The PDK used here is ASAP7 with modified .lib files: the timing, capacitance and power values were changed, while the .lef, .gds and wire RC files are unchanged. All results below are for the modified .lib, and differ from what the original PDK gives.

$ cat src/rtl/ad_nios_match_pkg.sv
// Shared definitions for the cascade match sink: register map, control/status
// bit positions and the arming state machine encoding.
package ad_nios_match_pkg;

  localparam logic [2:0] REG_PATTERN   = 3'd0;
  localparam logic [2:0] REG_MASK      = 3'd1;
  localparam logic [2:0] REG_CTRL      = 3'd2;
  localparam logic [2:0] REG_STATUS    = 3'd3;
  localparam logic [2:0] REG_CAPTURE   = 3'd4;
  localparam logic [2:0] REG_HIT_COUNT = 3'd5;

  localparam int CTRL_ENABLE   = 0;
  localparam int CTRL_IRQ_EN   = 1;
  localparam int CTRL_ONE_SHOT = 2;

  localparam int STATUS_HIT = 0;
  localparam int STATUS_OVF = 1;

  typedef enum logic [1:0] {
    ST_IDLE      = 2'd0,
    ST_ARMED     = 2'd1,
    ST_TRIGGERED = 2'd2
  } state_t;

endpackage

$ cat src/rtl/ad_nios_match_seg_cmp.sv
// One compare segment: masked equality of a SEG_W-bit slice, registered so the
// result lines up with the first pipeline stage.
module ad_nios_match_seg_cmp #(
  parameter int SEG_W = 4
) (
  input  logic             clk,
  input  logic             reset,
  input  logic [SEG_W-1:0] data,
  input  logic [SEG_W-1:0] pattern,
  input  logic [SEG_W-1:0] mask,
  output logic             ok
);

  // NOTE: clocked state uses non-blocking (<=) so every flop samples pre-edge values.
  always_ff @(posedge clk or posedge reset) begin
    if (reset) ok <= 1'b0;
    else       ok <= ~|((data ^ pattern) & mask);
  end

endmodule

$ cat src/rtl/ad_nios_cascade_match_sink.sv
// Terminal end of the compare chain: two-stage match pipeline, arming FSM,
// hit capture/counting and the Avalon-MM register file with irq.
module ad_nios_cascade_match_sink
  import ad_nios_match_pkg::*;
#(
  parameter int DATA_W = 32,
  parameter int SEG_W  = 4,
  parameter int CNT_W  = 16
) (
  input  logic              clk,
  input  logic              reset,
  input  logic              chipselect,
  input  logic [2:0]        address,
  input  logic              write_n,
  input  logic              read_n,
  input  logic [DATA_W-1:0] writedata,
  output logic [DATA_W-1:0] readdata,
  input  logic [DATA_W-1:0] sample_data,
  input  logic              sample_valid,
  output logic              irq
);

  localparam int NSEG = DATA_W / SEG_W;

  logic [DATA_W-1:0] pattern_q, mask_q, capture_q, d1, d2, rd_mux;
  logic [2:0]        ctrl_q;
  logic              hit_q, ovf_q, v1, hit2;
  logic [CNT_W-1:0]  count_q;
  logic [NSEG-1:0]   seg_ok;
  state_t            state_q, state_d;

  logic wr_en, rd_en, hit_event, clr_hit, clr_ovf, clr_cnt;

  assign wr_en   = chipselect & ~write_n;
  assign rd_en   = chipselect & ~read_n;
  assign clr_hit = wr_en && (address == REG_STATUS) && writedata[STATUS_HIT];
  assign clr_ovf = wr_en && (address == REG_STATUS) && writedata[STATUS_OVF];
  assign clr_cnt = wr_en && (address == REG_HIT_COUNT);

  // Gated by enable too, so dropping enable kills a hit already sitting in S2.
  assign hit_event = hit2 && (state_q == ST_ARMED) && ctrl_q[CTRL_ENABLE];

  for (genvar g = 0; g < NSEG; g++) begin : g_seg
    ad_nios_match_seg_cmp #(.SEG_W(SEG_W)) u_seg (
      .clk     (clk),
      .reset   (reset),
      .data    (sample_data[g*SEG_W +: SEG_W]),
      .pattern (pattern_q[g*SEG_W +: SEG_W]),
      .mask    (mask_q[g*SEG_W +: SEG_W]),
      .ok      (seg_ok[g])
    );
  end

  always_ff @(posedge clk or posedge reset) begin
    if (reset) begin
      v1   <= 1'b0;
      hit2 <= 1'b0;
      d1   <= '0;
      d2   <= '0;
    end else begin
      v1   <= sample_valid && (state_q == ST_ARMED);
      d1   <= sample_data;
      d2   <= d1;
      hit2 <= (state_q == ST_IDLE) ? 1'b0 : (v1 & (&seg_ok));
    end
  end

  // NOTE: next-state starts from a default so no path leaves state_d unassigned (no latch).
  always_comb begin
    state_d = state_q;
    if (!ctrl_q[CTRL_ENABLE]) begin
      state_d = ST_IDLE;
    end else begin
      case (state_q)
        ST_IDLE:      state_d = ST_ARMED;
        ST_ARMED:     if (hit_event && ctrl_q[CTRL_ONE_SHOT]) state_d = ST_TRIGGERED;
        ST_TRIGGERED: if (!hit_q) state_d = ST_ARMED;
        default:      state_d = ST_IDLE;
      endcase
    end
  end

  always_ff @(posedge clk or posedge reset) begin
    if (reset) state_q <= ST_IDLE;
    else       state_q <= state_d;
  end

  always_ff @(posedge clk or posedge reset) begin
    if (reset) begin
      pattern_q <= '0;
      mask_q    <= '0;
      ctrl_q    <= '0;
      hit_q     <= 1'b0;
      ovf_q     <= 1'b0;
      capture_q <= '0;
      count_q   <= '0;
      irq       <= 1'b0;
    end else begin
      if (wr_en && address == REG_PATTERN) pattern_q <= writedata;
      if (wr_en && address == REG_MASK)    mask_q    <= writedata;
      if (wr_en && address == REG_CTRL)    ctrl_q    <= writedata[2:0];

      // A new hit beats a simultaneous clear; the first capture is kept otherwise.
      if (hit_event && (!hit_q || clr_hit)) capture_q <= d2;
      if (hit_event)    hit_q <= 1'b1;
      else if (clr_hit) hit_q <= 1'b0;

      if (hit_event && hit_q && !clr_hit) ovf_q <= 1'b1;
      else if (clr_ovf)                   ovf_q <= 1'b0;

      if (clr_cnt)                      count_q <= hit_event ? CNT_W'(1) : '0;
      else if (hit_event && ~&count_q)  count_q <= count_q + CNT_W'(1);

      irq <= hit_q & ctrl_q[CTRL_IRQ_EN];
    end
  end

  always_comb begin
    rd_mux = '0;
    case (address)
      REG_PATTERN:   rd_mux = pattern_q;
      REG_MASK:      rd_mux = mask_q;
      REG_CTRL:      rd_mux = DATA_W'(ctrl_q);
      REG_STATUS:    rd_mux = DATA_W'({ovf_q, hit_q});
      REG_CAPTURE:   rd_mux = capture_q;
      REG_HIT_COUNT: rd_mux = DATA_W'(count_q);
      default:       rd_mux = '0;
    endcase
  end

  always_ff @(posedge clk or posedge reset) begin
    if (reset)      readdata <= '0;
    else if (rd_en) readdata <= rd_mux;
  end

endmodule

$ cat config.mk
export PLATFORM = asap7
export DESIGN_NAME = ad_nios_cascade_match_sink
export DESIGN_NICKNAME = d
export VERILOG_FILES = /design/src/rtl/ad_nios_match_pkg.sv /design/src/rtl/ad_nios_match_seg_cmp.sv /design/src/rtl/ad_nios_cascade_match_sink.sv
export SDC_FILE = /design/constraint.sdc
export NUM_CORES = 1
export LEC_CHECK = 0
export ABC_AREA = 0
export BC_NLDM_LIB_FILES = /design/modified/asap7sc7p5t_AO_RVT_FF_nldm_211120.lib /design/modified/asap7sc7p5t_INVBUF_RVT_FF_nldm_220122.lib /design/modified/asap7sc7p5t_OA_RVT_FF_nldm_211120.lib /design/modified/asap7sc7p5t_SIMPLE_RVT_FF_nldm_211120.lib /design/modified/asap7sc7p5t_SEQ_RVT_FF_nldm_220123.lib
export BUFFER_PORTS_ARGS = -buffer_cell BUFx2_ASAP7_75t_R
export CORE_MARGIN = 1.2
export CORE_UTILIZATION = 64
export CORNER = BC
export DETAILED_ROUTE_END_ITERATION = 10
export PLACE_DENSITY = 0.95
export SYNTH_ARGS = -nofsm -noshare
export SYNTH_HDL_FRONTEND = slang
export SYNTH_SLANG_ARGS = --single-unit
$ cat constraint.sdc
# times in ps, capacitances in fF
create_clock -name clk -period 1330 [get_ports clk]
set_input_delay 266 -clock clk [delete_from_list [all_inputs] [get_ports clk]]
set_output_delay 266 -clock clk [all_outputs]
set_load 2 [all_outputs]
$ cat asap7_excerpts/config.mk
# From asap7/config.mk (excerpt)
# A value set with ?= is a default, which the design's own settings replace.
export DONT_USE_CELLS          = *x1p*_ASAP7* *xp*_ASAP7*
export DONT_USE_CELLS          += SDF* ICG*
export PLACE_DENSITY ?= 0.60
export MIN_ROUTING_LAYER       ?= M2
export MIN_CLK_ROUTING_LAYER   ?= M4
export MAX_ROUTING_LAYER       ?= M7
$ cat asap7_excerpts/tech.lef
# From asap7/lef/asap7_tech_1x_201209.lef (excerpt)
LAYER M2
  TYPE ROUTING ;
  DIRECTION HORIZONTAL ;
  WIDTH 0.018 ;
  PITCH 0.045 0.036 ;
END M2
LAYER M3
  TYPE ROUTING ;
  DIRECTION VERTICAL ;
  PITCH 0.036 ;
  WIDTH 0.018 ;
END M3
LAYER M4
  TYPE ROUTING ;
  DIRECTION HORIZONTAL ;
  PITCH 0.048 ;
  WIDTH 0.024 ;
END M4
LAYER M5
  TYPE ROUTING ;
  DIRECTION VERTICAL ;
  PITCH 0.048 ;
  WIDTH 0.024 ;
END M5
LAYER M6
  TYPE ROUTING ;
  DIRECTION HORIZONTAL ;
  PITCH 0.064 ;
  WIDTH 0.032 ;
END M6
LAYER M7
  TYPE ROUTING ;
  DIRECTION VERTICAL ;
  PITCH 0.064 ;
  WIDTH 0.032 ;
  TYPE ROUTING ;
  DIRECTION VERTICAL ;
END M7
# From asap7/lef/asap7sc7p5t_28_R_1x_220121a.lef (excerpt)
SITE asap7sc7p5t
  CLASS CORE ;
  SIZE 0.054 BY 0.270 ;
END asap7sc7p5t
$ cat asap7_excerpts/setRC.tcl
# From asap7/setRC.tcl (excerpt)
# Resistance in kohm and capacitance in fF, per um of wire. Final timing uses extracted values instead.
set_layer_rc -layer M2 -resistance 4.62311E-02 -capacitance 1.84542E-01
set_layer_rc -layer M3 -resistance 3.63251E-02 -capacitance 1.53955E-01
set_layer_rc -layer M4 -resistance 2.03083E-02 -capacitance 1.89434E-01
set_layer_rc -layer M5 -resistance 1.93005E-02 -capacitance 1.71593E-01
set_layer_rc -layer M6 -resistance 1.18619E-02 -capacitance 1.76146E-01
set_layer_rc -layer M7 -resistance 1.25311E-02 -capacitance 1.47030E-01
set_wire_rc -signal -resistance 3.23151E-02 -capacitance 1.73323E-01
set_wire_rc -clock -resistance 5.13971E-02 -capacitance 1.44549E-01
$ cat asap7_excerpts/modified/cells.lib
/* Modified .lib (not the original ASAP7 values) */
/* An excerpt, not the whole library; the values are the modified ones that the flow read. It holds,
   for a selection of cell families, the type with the most instances after synthesis. It also
   covers part of the worst setup path after synthesis. Delay tables are given for some arcs of that
   path, cut to the rows and columns near its slews and loads. Of an arc's conditions, only those
   that set its delay on the path are kept. Further tables are examples, with their first few index
   points only. Units and nominal conditions, the same in each file, are given once. Everything else
   is left out. */
/* /design/modified/asap7sc7p5t_AO_RVT_FF_nldm_211120.lib (modified) */
library (asap7sc7p5t_AO_RVT_FF_nldm_211120) {
  delay_model : table_lookup;
  capacitive_load_unit (1,ff);
  leakage_power_unit : "1pW";
  time_unit : "1ps";
  voltage_unit : "1V";
  input_threshold_pct_fall : 50;
  input_threshold_pct_rise : 50;
  nom_voltage : 0.77;
  output_threshold_pct_fall : 50;
  output_threshold_pct_rise : 50;
  slew_lower_threshold_pct_fall : 10;
  slew_lower_threshold_pct_rise : 10;
  slew_upper_threshold_pct_fall : 90;
  slew_upper_threshold_pct_rise : 90;
  lu_table_template (delay_template_7x7_x1) {
    variable_1 : input_net_transition;
    variable_2 : total_output_net_capacitance;
  }
  cell (AOI21x1_ASAP7_75t_R) {
    area : 0.11664;
    leakage_power () {
      value : 81.6005;
    }
    pin (Y) {
      direction : output;
      function : "(!A1 * !B) + (!A2 * !B)";
      timing () {
        related_pin : "A1";
        timing_sense : negative_unate;
        timing_type : combinational;
        cell_rise (delay_template_7x7_x1) {
          index_1 ("5, 10, 20");
          index_2 ("0.36, 0.72, 1.44");
          values ( \
            "7.10209, 8.3352, 10.6847", \
            "8.22094, 9.59178, 11.982", \
            "9.7517, 11.3302, 14.1483" \
          );
        }
      }
    }
    pin (A1) {
      direction : input;
      capacitance : 1.2026;
      rise_capacitance : 1.18658;
      fall_capacitance : 1.2026;
    }
    pin (A2) {
      direction : input;
      capacitance : 1.05708;
      rise_capacitance : 1.05617;
      fall_capacitance : 1.05708;
    }
    pin (B) {
      direction : input;
      capacitance : 1.20437;
      rise_capacitance : 1.20437;
      fall_capacitance : 1.20196;
    }
  }
}
/* /design/modified/asap7sc7p5t_INVBUF_RVT_FF_nldm_220122.lib (modified) */
library (asap7sc7p5t_INVBUF_RVT_FF_nldm_211120) {
  lu_table_template (delay_template_7x7_x1) {
    variable_1 : input_net_transition;
    variable_2 : total_output_net_capacitance;
  }
  cell (BUFx2_ASAP7_75t_R) {
    area : 0.0729;
    leakage_power () {
      value : 74.8016;
    }
    pin (Y) {
      direction : output;
      function : "A";
      timing () {
        related_pin : "A";
        timing_sense : positive_unate;
        timing_type : combinational;
        cell_fall (delay_template_7x7_x1) {
          index_1 ("5, 10, 20, 40, 80");
          index_2 ("5.76, 11.52");
          values ( \
            "22.9168, 31.1083", \
            "24.8169, 33.006", \
            "28.5186, 36.6579", \
            "34.4341, 42.6802", \
            "42.5908, 51.0653" \
          );
        }
      }
    }
    pin (A) {
      direction : input;
      capacitance : 0.525108;
      rise_capacitance : 0.525108;
      fall_capacitance : 0.524802;
    }
  }
  cell (INVx1_ASAP7_75t_R) {
    area : 0.04374;
    leakage_power () {
      value : 48.5981;
    }
    pin (Y) {
      direction : output;
      function : "!A";
      timing () {
        related_pin : "A";
        timing_sense : negative_unate;
        timing_type : combinational;
        cell_rise (delay_template_7x7_x1) {
          index_1 ("5, 10, 20");
          index_2 ("0.72, 1.44");
          values ( \
            "5.86879, 8.10032", \
            "7.5389, 10.0005", \
            "9.90243, 13.1722" \
          );
        }
      }
    }
    pin (A) {
      direction : input;
      capacitance : 0.74525;
      rise_capacitance : 0.745209;
      fall_capacitance : 0.74525;
    }
  }
}
/* /design/modified/asap7sc7p5t_OA_RVT_FF_nldm_211120.lib (modified) */
library (asap7sc7p5t_OA_RVT_FF_nldm_211120) {
  lu_table_template (delay_template_7x7_x1) {
    variable_1 : input_net_transition;
    variable_2 : total_output_net_capacitance;
  }
  power_lut_template (power_template_7x7_x1) {
    variable_1 : input_transition_time;
    variable_2 : total_output_net_capacitance;
  }
  cell (OA21x2_ASAP7_75t_R) {
    area : 0.10206;
    leakage_power () {
      value : 144.439;
    }
    pin (Y) {
      direction : output;
      function : "(A1 * B) + (A2 * B)";
      timing () {
        related_pin : "B";
        timing_sense : positive_unate;
        timing_type : combinational;
        when : "(A1 * !A2)";
        cell_rise (delay_template_7x7_x1) {
          index_1 ("10, 20, 40");
          index_2 ("1.44, 2.88");
          values ( \
            "18.5098, 21.263", \
            "20.4461, 23.1955", \
            "23.45, 26.2711" \
          );
        }
      }
      internal_power () {
        related_pin : "B";
        when : "(!A1 * A2)";
        rise_power (power_template_7x7_x1) {
          index_1 ("5, 10");
          index_2 ("1.44, 2.88");
          values ( \
            "0.150348, 0.157306", \
            "0.146263, 0.152759" \
          );
        }
      }
    }
    pin (A1) {
      direction : input;
      capacitance : 0.612173;
      rise_capacitance : 0.604019;
      fall_capacitance : 0.612173;
    }
    pin (A2) {
      direction : input;
      capacitance : 0.642005;
      rise_capacitance : 0.642005;
      fall_capacitance : 0.641937;
    }
    pin (B) {
      direction : input;
      capacitance : 0.629958;
      rise_capacitance : 0.629958;
      fall_capacitance : 0.622959;
    }
  }
}
/* /design/modified/asap7sc7p5t_SIMPLE_RVT_FF_nldm_211120.lib (modified) */
library (asap7sc7p5t_SIMPLE_RVT_FF_nldm_250407) {
  lu_table_template (delay_template_7x7) {
    variable_1 : input_net_transition;
    variable_2 : total_output_net_capacitance;
  }
  power_lut_template (power_template_7x7) {
    variable_1 : input_transition_time;
    variable_2 : total_output_net_capacitance;
  }
  cell (AND2x2_ASAP7_75t_R) {
    area : 0.08748;
    cell_leakage_power : 80.4228;
    leakage_power () {
      value : 80.4228;
    }
    pin (Y) {
      direction : output;
      function : "(A * B)";
      timing () {
        related_pin : "A";
        timing_sense : positive_unate;
        timing_type : combinational;
        cell_rise (delay_template_7x7) {
          index_1 ("5, 10");
          index_2 ("1.44, 2.88");
          values ( \
            "15.8326, 18.5436", \
            "16.8894, 19.5978" \
          );
        }
      }
    }
    pin (A) {
      direction : input;
      capacitance : 0.480698;
      rise_capacitance : 0.480698;
      fall_capacitance : 0.471101;
    }
    pin (B) {
      direction : input;
      capacitance : 0.490459;
      rise_capacitance : 0.489718;
      fall_capacitance : 0.490459;
    }
  }
  cell (NAND2x1_ASAP7_75t_R) {
    area : 0.08748;
    cell_leakage_power : 90.5483;
    leakage_power () {
      value : 90.5483;
    }
    pin (Y) {
      direction : output;
      function : "(!A) + (!B)";
      timing () {
        related_pin : "B";
        timing_sense : negative_unate;
        timing_type : combinational;
        cell_rise (delay_template_7x7) {
          index_1 ("20, 40");
          index_2 ("0.72, 1.44");
          values ( \
            "18.3845, 23.4972", \
            "24.3934, 31.0917" \
          );
        }
      }
      internal_power () {
        related_pin : "B";
        rise_power (power_template_7x7) {
          index_1 ("5, 10");
          index_2 ("0.72, 1.44");
          values ( \
            "0.212373, 0.232193", \
            "0.193697, 0.210893" \
          );
        }
      }
    }
    pin (A) {
      direction : input;
      capacitance : 0.992662;
      rise_capacitance : 0.992662;
      fall_capacitance : 0.961685;
    }
    pin (B) {
      direction : input;
      capacitance : 0.994106;
      rise_capacitance : 0.992625;
      fall_capacitance : 0.994106;
    }
  }
  cell (NOR2x1_ASAP7_75t_R) {
    area : 0.08748;
    cell_leakage_power : 75.2316;
    leakage_power () {
      value : 75.2316;
    }
    pin (Y) {
      direction : output;
      function : "(!A * !B)";
      timing () {
        related_pin : "A";
        timing_sense : negative_unate;
        timing_type : combinational;
        cell_rise (delay_template_7x7) {
          index_1 ("5, 10, 20");
          index_2 ("0.72, 1.44");
          values ( \
            "10.0221, 12.8124", \
            "11.8222, 14.7016", \
            "14.1415, 17.5745" \
          );
        }
      }
    }
    pin (A) {
      direction : input;
      capacitance : 1.19838;
      rise_capacitance : 1.15803;
      fall_capacitance : 1.19838;
    }
    pin (B) {
      direction : input;
      capacitance : 1.21461;
      rise_capacitance : 1.21461;
      fall_capacitance : 1.21245;
    }
  }
  cell (OR2x2_ASAP7_75t_R) {
    area : 0.08748;
    cell_leakage_power : 159.131;
    leakage_power () {
      value : 159.131;
    }
    pin (Y) {
      direction : output;
      function : "(A) + (B)";
    }
    pin (A) {
      direction : input;
      capacitance : 0.516707;
      rise_capacitance : 0.50536;
      fall_capacitance : 0.516707;
    }
    pin (B) {
      direction : input;
      capacitance : 0.514838;
      rise_capacitance : 0.514838;
      fall_capacitance : 0.514324;
    }
  }
  cell (OR3x1_ASAP7_75t_R) {
    area : 0.08748;
    pin (Y) {
      direction : output;
      function : "(A) + (B) + (C)";
      timing () {
        related_pin : "A";
        timing_sense : positive_unate;
        timing_type : combinational;
        cell_fall (delay_template_7x7) {
          index_1 ("20, 40");
          index_2 ("2.88, 5.76");
          values ( \
            "44.4929, 55.8787", \
            "51.6547, 63.2712" \
          );
        }
      }
      timing () {
        related_pin : "C";
        timing_sense : positive_unate;
        timing_type : combinational;
        cell_fall (delay_template_7x7) {
          index_1 ("20, 40, 80");
          index_2 ("0.72, 1.44");
          values ( \
            "34.3962, 38.3298", \
            "38.3249, 42.3883", \
            "44.458, 48.6876" \
          );
        }
      }
    }
    pin (A) {
      direction : input;
      capacitance : 0.588326;
      rise_capacitance : 0.588326;
      fall_capacitance : 0.58722;
    }
    pin (B) {
      direction : input;
      capacitance : 0.551868;
      rise_capacitance : 0.541314;
      fall_capacitance : 0.551868;
    }
    pin (C) {
      direction : input;
      capacitance : 0.581641;
      rise_capacitance : 0.569847;
      fall_capacitance : 0.581641;
    }
  }
  cell (TIEHIx1_ASAP7_75t_R) {
    area : 0.04374;
    cell_leakage_power : 1.37511;
    leakage_power () {
      value : 1.37511;
    }
    pin (H) {
      direction : output;
      function : "1";
    }
  }
  cell (XOR2x2_ASAP7_75t_R) {
    area : 0.16038;
    cell_leakage_power : 137.216;
    leakage_power () {
      value : 137.216;
    }
    pin (Y) {
      direction : output;
      function : "(A * !B) + (!A * B)";
      timing () {
        related_pin : "A";
        timing_sense : non_unate;
        timing_type : combinational;
        cell_rise (delay_template_7x7) {
          index_1 ("5, 10");
          index_2 ("1.44, 2.88, 5.76");
          values ( \
            "40.1352, 44.6271, 52.2735", \
            "42.6847, 47.1837, 54.8286" \
          );
        }
      }
    }
    pin (A) {
      direction : input;
      capacitance : 1.0257;
      rise_capacitance : 0.946281;
      fall_capacitance : 1.0257;
    }
    pin (B) {
      direction : input;
      capacitance : 1.11419;
      rise_capacitance : 1.11419;
      fall_capacitance : 1.10746;
    }
  }
}
/* /design/modified/asap7sc7p5t_SEQ_RVT_FF_nldm_220123.lib (modified) */
library (asap7sc7p5t_SEQ_RVT_FF_nldm_220123) {
  lu_table_template (delay_template_7x7) {
    variable_1 : input_net_transition;
    variable_2 : total_output_net_capacitance;
  }
  power_lut_template (passive_power_template_7x1) {
    variable_1 : input_transition_time;
  }
  cell (DFFASRHQNx1_ASAP7_75t_R) {
    area : 0.37908;
    leakage_power () {
      value : 266.939;
    }
    pin (QN) {
      direction : output;
      function : "IQN";
      timing () {
        related_pin : "CLK";
        timing_sense : non_unate;
        timing_type : rising_edge;
        cell_rise (delay_template_7x7) {
          index_1 ("5, 10, 20");
          index_2 ("0.72, 1.44");
          values ( \
            "44.7021, 48.9757", \
            "46.5354, 50.8212", \
            "49.8118, 54.0981" \
          );
        }
      }
    }
    pin (CLK) {
      direction : input;
      capacitance : 0.533341;
      rise_capacitance : 0.533341;
      fall_capacitance : 0.533135;
      internal_power () {
        when : "(!D * !RESETN * !SETN * !QN)";
        rise_power (passive_power_template_7x1) {
          index_1 ("5, 10");
          values ( \
            "0.27429, 0.270321" \
          );
        }
      }
    }
    pin (D) {
      direction : input;
      capacitance : 0.660835;
      rise_capacitance : 0.660835;
      fall_capacitance : 0.657742;
    }
    pin (RESETN) {
      direction : input;
      capacitance : 0.851084;
      rise_capacitance : 0.851084;
      fall_capacitance : 0.848321;
    }
    pin (SETN) {
      direction : input;
      capacitance : 1.23433;
      rise_capacitance : 1.23184;
      fall_capacitance : 1.23433;
    }
    ff (IQN,IQNN) {
      clear : "!SETN";
      clocked_on : "CLK";
      next_state : "!D";
      preset : "!RESETN";
    }
  }
}
Results with the modified .lib:
* After elaboration in Yosys (flattened, before gate mapping) *
Cells that the tools add are included.

word-level totals
  output and inout port bits = 33
  register bits after elaboration = 226
  word-level logic and storage cells = 110
  input port bits = 73

cells by class
  muxes and demuxes = 13
  eq/ne operators = 9
  reductions and logical operators = 43
  bitwise gates (word level) = 22
  $add $sub $neg = 1

operator list
  operator                                                number
  one-hot mux 32 bit (6 select lines)                     1
  bitwise AND 4 bit                                       8
  two-way mux 16 bit                                      2
  OR reduction 4 bit                                      8
  XOR 4 bit                                               8
  adder 16 x 1 -> 16 bit (second input constant)          1
  AND reduction 16 bit                                    1
  logical AND 1 bit                                       15
  logical NOT 1 bit                                       11
  AND reduction 8 bit                                     1
  == test 3 x 2 -> 1 bit (second input constant)          2
  == test 3 bit (second input constant)                   2
  two-way mux 1 bit                                       6
  two-way mux 2 bit                                       3
  one-hot mux 2 bit (3 select lines)                      1
  nonzero test 2 bit                                      3
  bitwise AND 1 bit                                       4
  == test 3 x 1 -> 1 bit (second input constant)          1
  logical NOT 3 bit                                       1
  inequality test 3 x 2 -> 1 bit (second input constant)  1
  inequality test 3 bit (second input constant)           1
  == test 2 x 1 -> 1 bit (second input constant)          1
  == test 2 bit (second input constant)                   1
  logical NOT 2 bit                                       1
  3 further kinds                                         4

* Logic depth before layout (Yosys ltp) *
  depth in word-level cells = 7
  depth in mapped cells = 8
  mapped depth without buffers = 5

* Hierarchy *
From an unflattened synthesis, not the netlist that was laid out.

unflattened totals
  cells, all modules = 936
  area, all modules = 150.436 um^2

modules (own cells, without submodules)
  module                      times used  cells each  sequential area each (um^2)  area each (um^2)
  ad_nios_cascade_match_sink  1           856         82.639                       138.189
  ad_nios_match_seg_cmp       8           10          0.379                        1.531

* Least setup slack after synthesis *
Ideal clock, no wire load.

  path kind = input -> register
  start = input port address[2]
  end = register pattern_q[16]
  data arrival time = 474.2 ps
  path buffers = 3
  setup time = 17.8 ps
  required time = 1,312.2 ps
  stages = 7
  slack = 838.0 ps
  path through = BUFx2 OR3x1 OR3x1 BUFx2 BUFx2 NAND2x1 OA21x2

between the ends
  cells in the longest elaborated chain, start to end = 2

ends and longest elaborated chain
  what                  RTL line                          source
  start, declared       ad_nios_cascade_match_sink.sv:13  input logic [2:0] address,
  logical NOT 3 bit     ad_nios_cascade_match_sink.sv:99  if (wr_en && address == REG_PATTERN) pattern_q <= writedata;
  logical AND 1 bit     ad_nios_cascade_match_sink.sv:99
  end signal, assigned  ad_nios_cascade_match_sink.sv:99
  end, declared         ad_nios_cascade_match_sink.sv:25  logic [DATA_W-1:0] pattern_q, mask_q, capture_q, d1, d2, rd_mux;

No other way between the ends.
A chain may end at the register's enable or synchronous reset.

* Worst setup path after layout *
  start = input port address[0]
  end = register mask_q[14]

between the ends
  cells in the longest elaborated chain, start to end = 2

ends and longest elaborated chain
  what                    RTL line                           source
  == test 3 x 1 -> 1 bit  ad_nios_cascade_match_sink.sv:100  if (wr_en && address == REG_MASK) mask_q <= writedata;
  logical AND 1 bit       ad_nios_cascade_match_sink.sv:100
  end signal, assigned    ad_nios_cascade_match_sink.sv:100
  end, declared           ad_nios_cascade_match_sink.sv:25

No other way between the ends.

* The excerpt's cells in the synthesized netlist *
instances and area
  library cell      number  area (um^2)
  DFFASRHQNx1       226     85.672
  INVx1             82      3.587
  NAND2x1           73      6.386
  OA21x2            72      7.348
  AND2x2            54      4.724
  AOI21x1           50      5.832
  BUFx2             39      2.843
  XOR2x2            35      5.613
  NOR2x1            22      1.925
  OR2x2             20      1.750
  OR3x1             18      1.575
  TIEHIx1           1       0.044
  other types (23)  154     19.056
  all cells         846     146.354

* Cell delays on the worst setup path before layout *
Ideal clock, no wire load.

launch
  path kind = input -> register
  input arrival = 266.0 ps

arc by arc
  library cell  pins    edge in and out  slew at the input (ps)  fanout  load capacitance (fF)  arc delay (ps)
  BUFx2         A to Y  fall to fall     0.0                     10      6.12                   21.5
  OR3x1         A to Y  fall to fall     21.4                    6       3.23                   46.4
  OR3x1         C to Y  fall to fall     31.9                    1       0.52                   35.6
  BUFx2         A to Y  fall to fall     12.2                    10      7.13                   27.6
  BUFx2         A to Y  fall to fall     24.3                    10      9.94                   35.7
  NAND2x1       B to Y  fall to rise     32.5                    1       0.63                   21.4
  OA21x2        B to Y  rise to rise     26.7                    1       0.66                   20.0

end of the path
  data arrival time = 474.2 ps
  required time = 1,312.2 ps
  slack = 838.0 ps

Results with the modified .lib:
==> metrics.md <==
| Metric | Value |
|---|---|
| Outcome | finished clean |
| Final Cycle Share | 48.28% |
| Clock Skew | 6.319 ps |
| Cells after DPL | 1,247 |
| Iter 0 DRT Violations | 328 |
| Most area-consuming cells after synthesis | DFFASRHQNx1 59%, OA21x2 5.0%, NAND2x1 4.4% |
| Port Buffers | 105 |
| NetSw | 166.2 uW |
| GR Util All Layers | 11.41% |
| Initial Util | 65.42% |
| Postcts setup bufs | 0 |
| Synth Cell Area | 146.4 sq um |
| Max-cap violations | 0 |
| CP Max Fanout | 64 |
| Avg Inst Size Synth | 0.1730 sq um |
| Internal power | 341.9 uW |
| Num ports | 106 |
| Post-synthesis sequential area ratio | 58.54% |
| Mapped Cells | 846 |
| Final Non-Filler Cells | 1,296 |
| Routed wire length per instance | 2.209 um |
| Worst Hold Class | reg -> reg |
| Hold Fails Final Rpt | 0 |
| Pre-CTS setup slack | 627.1 ps |
| Area grow syn2layout | 16.88% |
| Clock power frac | 36.1% |
| Vias in the first global route | 8,835 |
| Unique masters post-synth | 35 |
| Post-DP HPWL | 1945 um |
| Largest area contributor in the netlist | DFFASRHQNx1 |
| First-pass GRT wire length | 4564 um |
| Crit path DAT | 709 ps |
| Core Util, Final | 76.45% |
| Cts bufs inserted | 28 |
| Leak Pwr | 0.09659 uW |
| Core ar. | 223.7 sq um |
| Final worst slack | 687.9 ps |
| Comb pwr share | 19.1% |
| Worst setup EP type | flip-flop |
| Switching share of power | 32.71% |
| Clock tree sinks | 226 |
| Hold Startpoint | d1[30] |
| # DRC | 0 |
| Die Y-Extent | 17.52 um |
| Pin count of the biggest net entering global routing | 102 |
| Hold endpoint | d2[30] |
| Final net count | 1,240 |
| CP startpoint kind | input pin |
| Total global routing overflow | 0 |
| Vias | 9,395 |
| Root Buffer | BUFx4 |
| Clock Path Buffers | 3 |
| Final setup viols | 0 |
| Reg-to-reg slack, setup | 994 ps |
| Total iterations of the first detailed-routing run | 4 |
| Relative slew slack | 34.11% |
| Power Total | 508.2 uW |
| Maximum clock rate | 1557 MHz |
| P per Cell Area | 2971 nW/um^2 |
| Yosys top cell area share | 58.54% |
| Die width | 17.52 um |
| CTS tree | done |
| RR Endpoint | count_q[13] |
| Hold path depth | 1 |
| Die ar. | 307.0 sq um |
| Worst-path cell chain | BUFx2, INVx1, OR3x1, OR2x2, BUFx3, NAND2x1, OA21x2 |
| Worst-path clk slew | 15 ps |
| Worst slew pin tran | 210.8 ps |
| Max incr delay on CP | 112 ps |
| Reg2Reg Depth | 5 |
| Yosys reg bits | 226 |
| Antenna Cells | 0 |
| Final wirelength | 2863 um |
| Row cnt | 55 |
| Setup TNS | 0 ps |
| Post-CTS Hold Fix Bufs | 0 |
| Fillcell total | 917 |
| Peak supply drop | 1127 uV |
| Count of pins over their slew limit | 0 |
| Final RePlAce weighted congestion | 0.5562 |
| CP required | 1397 ps |
| Crit Path Class | in -> reg |
| Post-route ant nets | 0 |
| RSZ-0062 raised after global routing | no |
| Ys Warns | 1 |
| CP max stage cell | OR3x1 |
| Drt via density | 7.249 |
| Reg power frac | 44.8% |
| Share of cells above drive strength 1 | 36.00% |
| Number of H-tree levels | 1 |
| Worst-Skew Late Latency | 86 ps |
| Worst r2r src | count_q[0] |
| CTS resizes | 0 |
| Min Tclk post-route | 642.1 ps |
-- logic make-up (layout without fill, tap and decap cells) --
| kind of cell | after synthesis | after routing | share of synthesized area, % |
|---|---|---|---|
| buffers and inverters | 127 | 242 | 4.871 |
| XOR/XNOR | 37 | 37 | 4.055 |
| AO/OA/AOI/OAI | 236 | 236 | 18.90 |
| other | 1 | 226 | 0.02989 |
| flip-flops | 226 | 226 | 58.54 |
| AND/OR/NAND/NOR | 219 | 219 | 13.61 |
-- worst max-delay path by stage --
stage | slack (ps) | from | cells after the start | endpoint
finish | 688 | address[0] | 7 | mask_q[14]
global route | 687 | address[0] | 7 | mask_q[23]
CTS | 713 | address[0] | 7 | mask_q[25]
detailed placement | 627 | address[0] | 7 | mask_q[25]
global placement | 640 | address[0] | 7 | mask_q[12]
floorplan | 554 | reset | 1 | capture_q[0]
-- cell type report --
type | instances | area, sq um | area share, %
clock buffers | 45 | 6.619 | 3.870
clock inverters | 4 | 0.2333 | 0.1364
inverters | 82 | 3.616 | 2.114
multi-input cells | 492 | 53.58 | 31.32
flip-flops and latches | 226 | 85.67 | 50.09
well taps | 110 | 3.208 | 1.875
tie cells | 226 | 9.885 | 5.779
repair buffers | 111 | 8.238 | 4.816
-- cell usage after synthesis, drive strengths merged --
master     count
AOI21         50
AO221          1
OR5            4
AO21          34
AND2          55
AO211          3
OA22          21
TIEHI          1
NOR2          22
NAND2         73
OR2           23
BUF           45
OA211         27
DFFASRHQN    226
INV           82
AOI211         1
OR4           13
NOR3           2
AO32           1
XOR2          35
AND4           1
XNOR2          2
OA21          72
OAI21          7
OR3           19
OA222         19
AND3           7
-- metrics by stage --
step                cell area (sq um)  hold WS, ps
floorplan                       156.2        37.99
global placement                164.2        38.03
detailed placement              164.2        38.25
CTS                             171.1        34.80
global route                    171.1        36.54
finish                          171.1        35.72
-- flip-flops by register name, indices dropped and copies added (netlist names), 8 cells and up --
| name | count |
|---|---|
| capture_q | 32 |
| d1 | 32 |
| d2 | 32 |
| mask_q | 32 |
| pattern_q | 32 |
| readdata | 32 |
| count_q | 16 |
| g_seg.u_seg.ok | 8 |
-- worst max-delay path, delay by kind of cell --
family / cells / cell delay, ps
and+or+nand+nor: 3 / 218
AOI/OAI and AO/OA: 1 / 23
buffers and inverters: 3 / 161
-- power groups by stage --
stage,clock network (uW),logic (uW),registers [uW]
2_1_floorplan,0,77.8,231
3_3_place_gp,0,93.5,230
3_5_place_dp,0,95.7,231
4_1_cts,183,96.5,227
5_1_grt,192,102,229
6_report,183,97.1,228
-- layout by cell type, fill, tap and decap left out, types with 2 or more instances in the layout --
cell,instances
OAI21x1,7
OA21x2,72
TIEHIx1,226
DFFASRHQNx1,226
OR4x1,10
AO21x1,34
NOR3x1,2
OR4x2,3
BUFx2,105
NAND2x1,72
OA22x2,21
BUFx3,5
AOI21x1,50
AO211x2,3
AND3x1,5
OR2x4,2
BUFx4f,9
OR2x2,20
OR5x1,4
INVx2,4
AND2x2,54
BUFx8,26
OA222x2,19
OR3x1,17
AND3x2,2
XOR2x2,35
OA211x2,27
OR3x2,2
NOR2x1,22
BUFx4,10
XNOR2x2,2
INVx1,81
-- layer usage --
metal	wire length [um]	up-vias	GRT usage, %
M1	-	3260	-
M2	858	5173	27.25
M3	1445	849	23.47
M4	457	113	2.724
M5	102	0	2.784
M6	0	0	0
M7	0	-	0
Note: power is estimated with default switching activity, not from simulation.
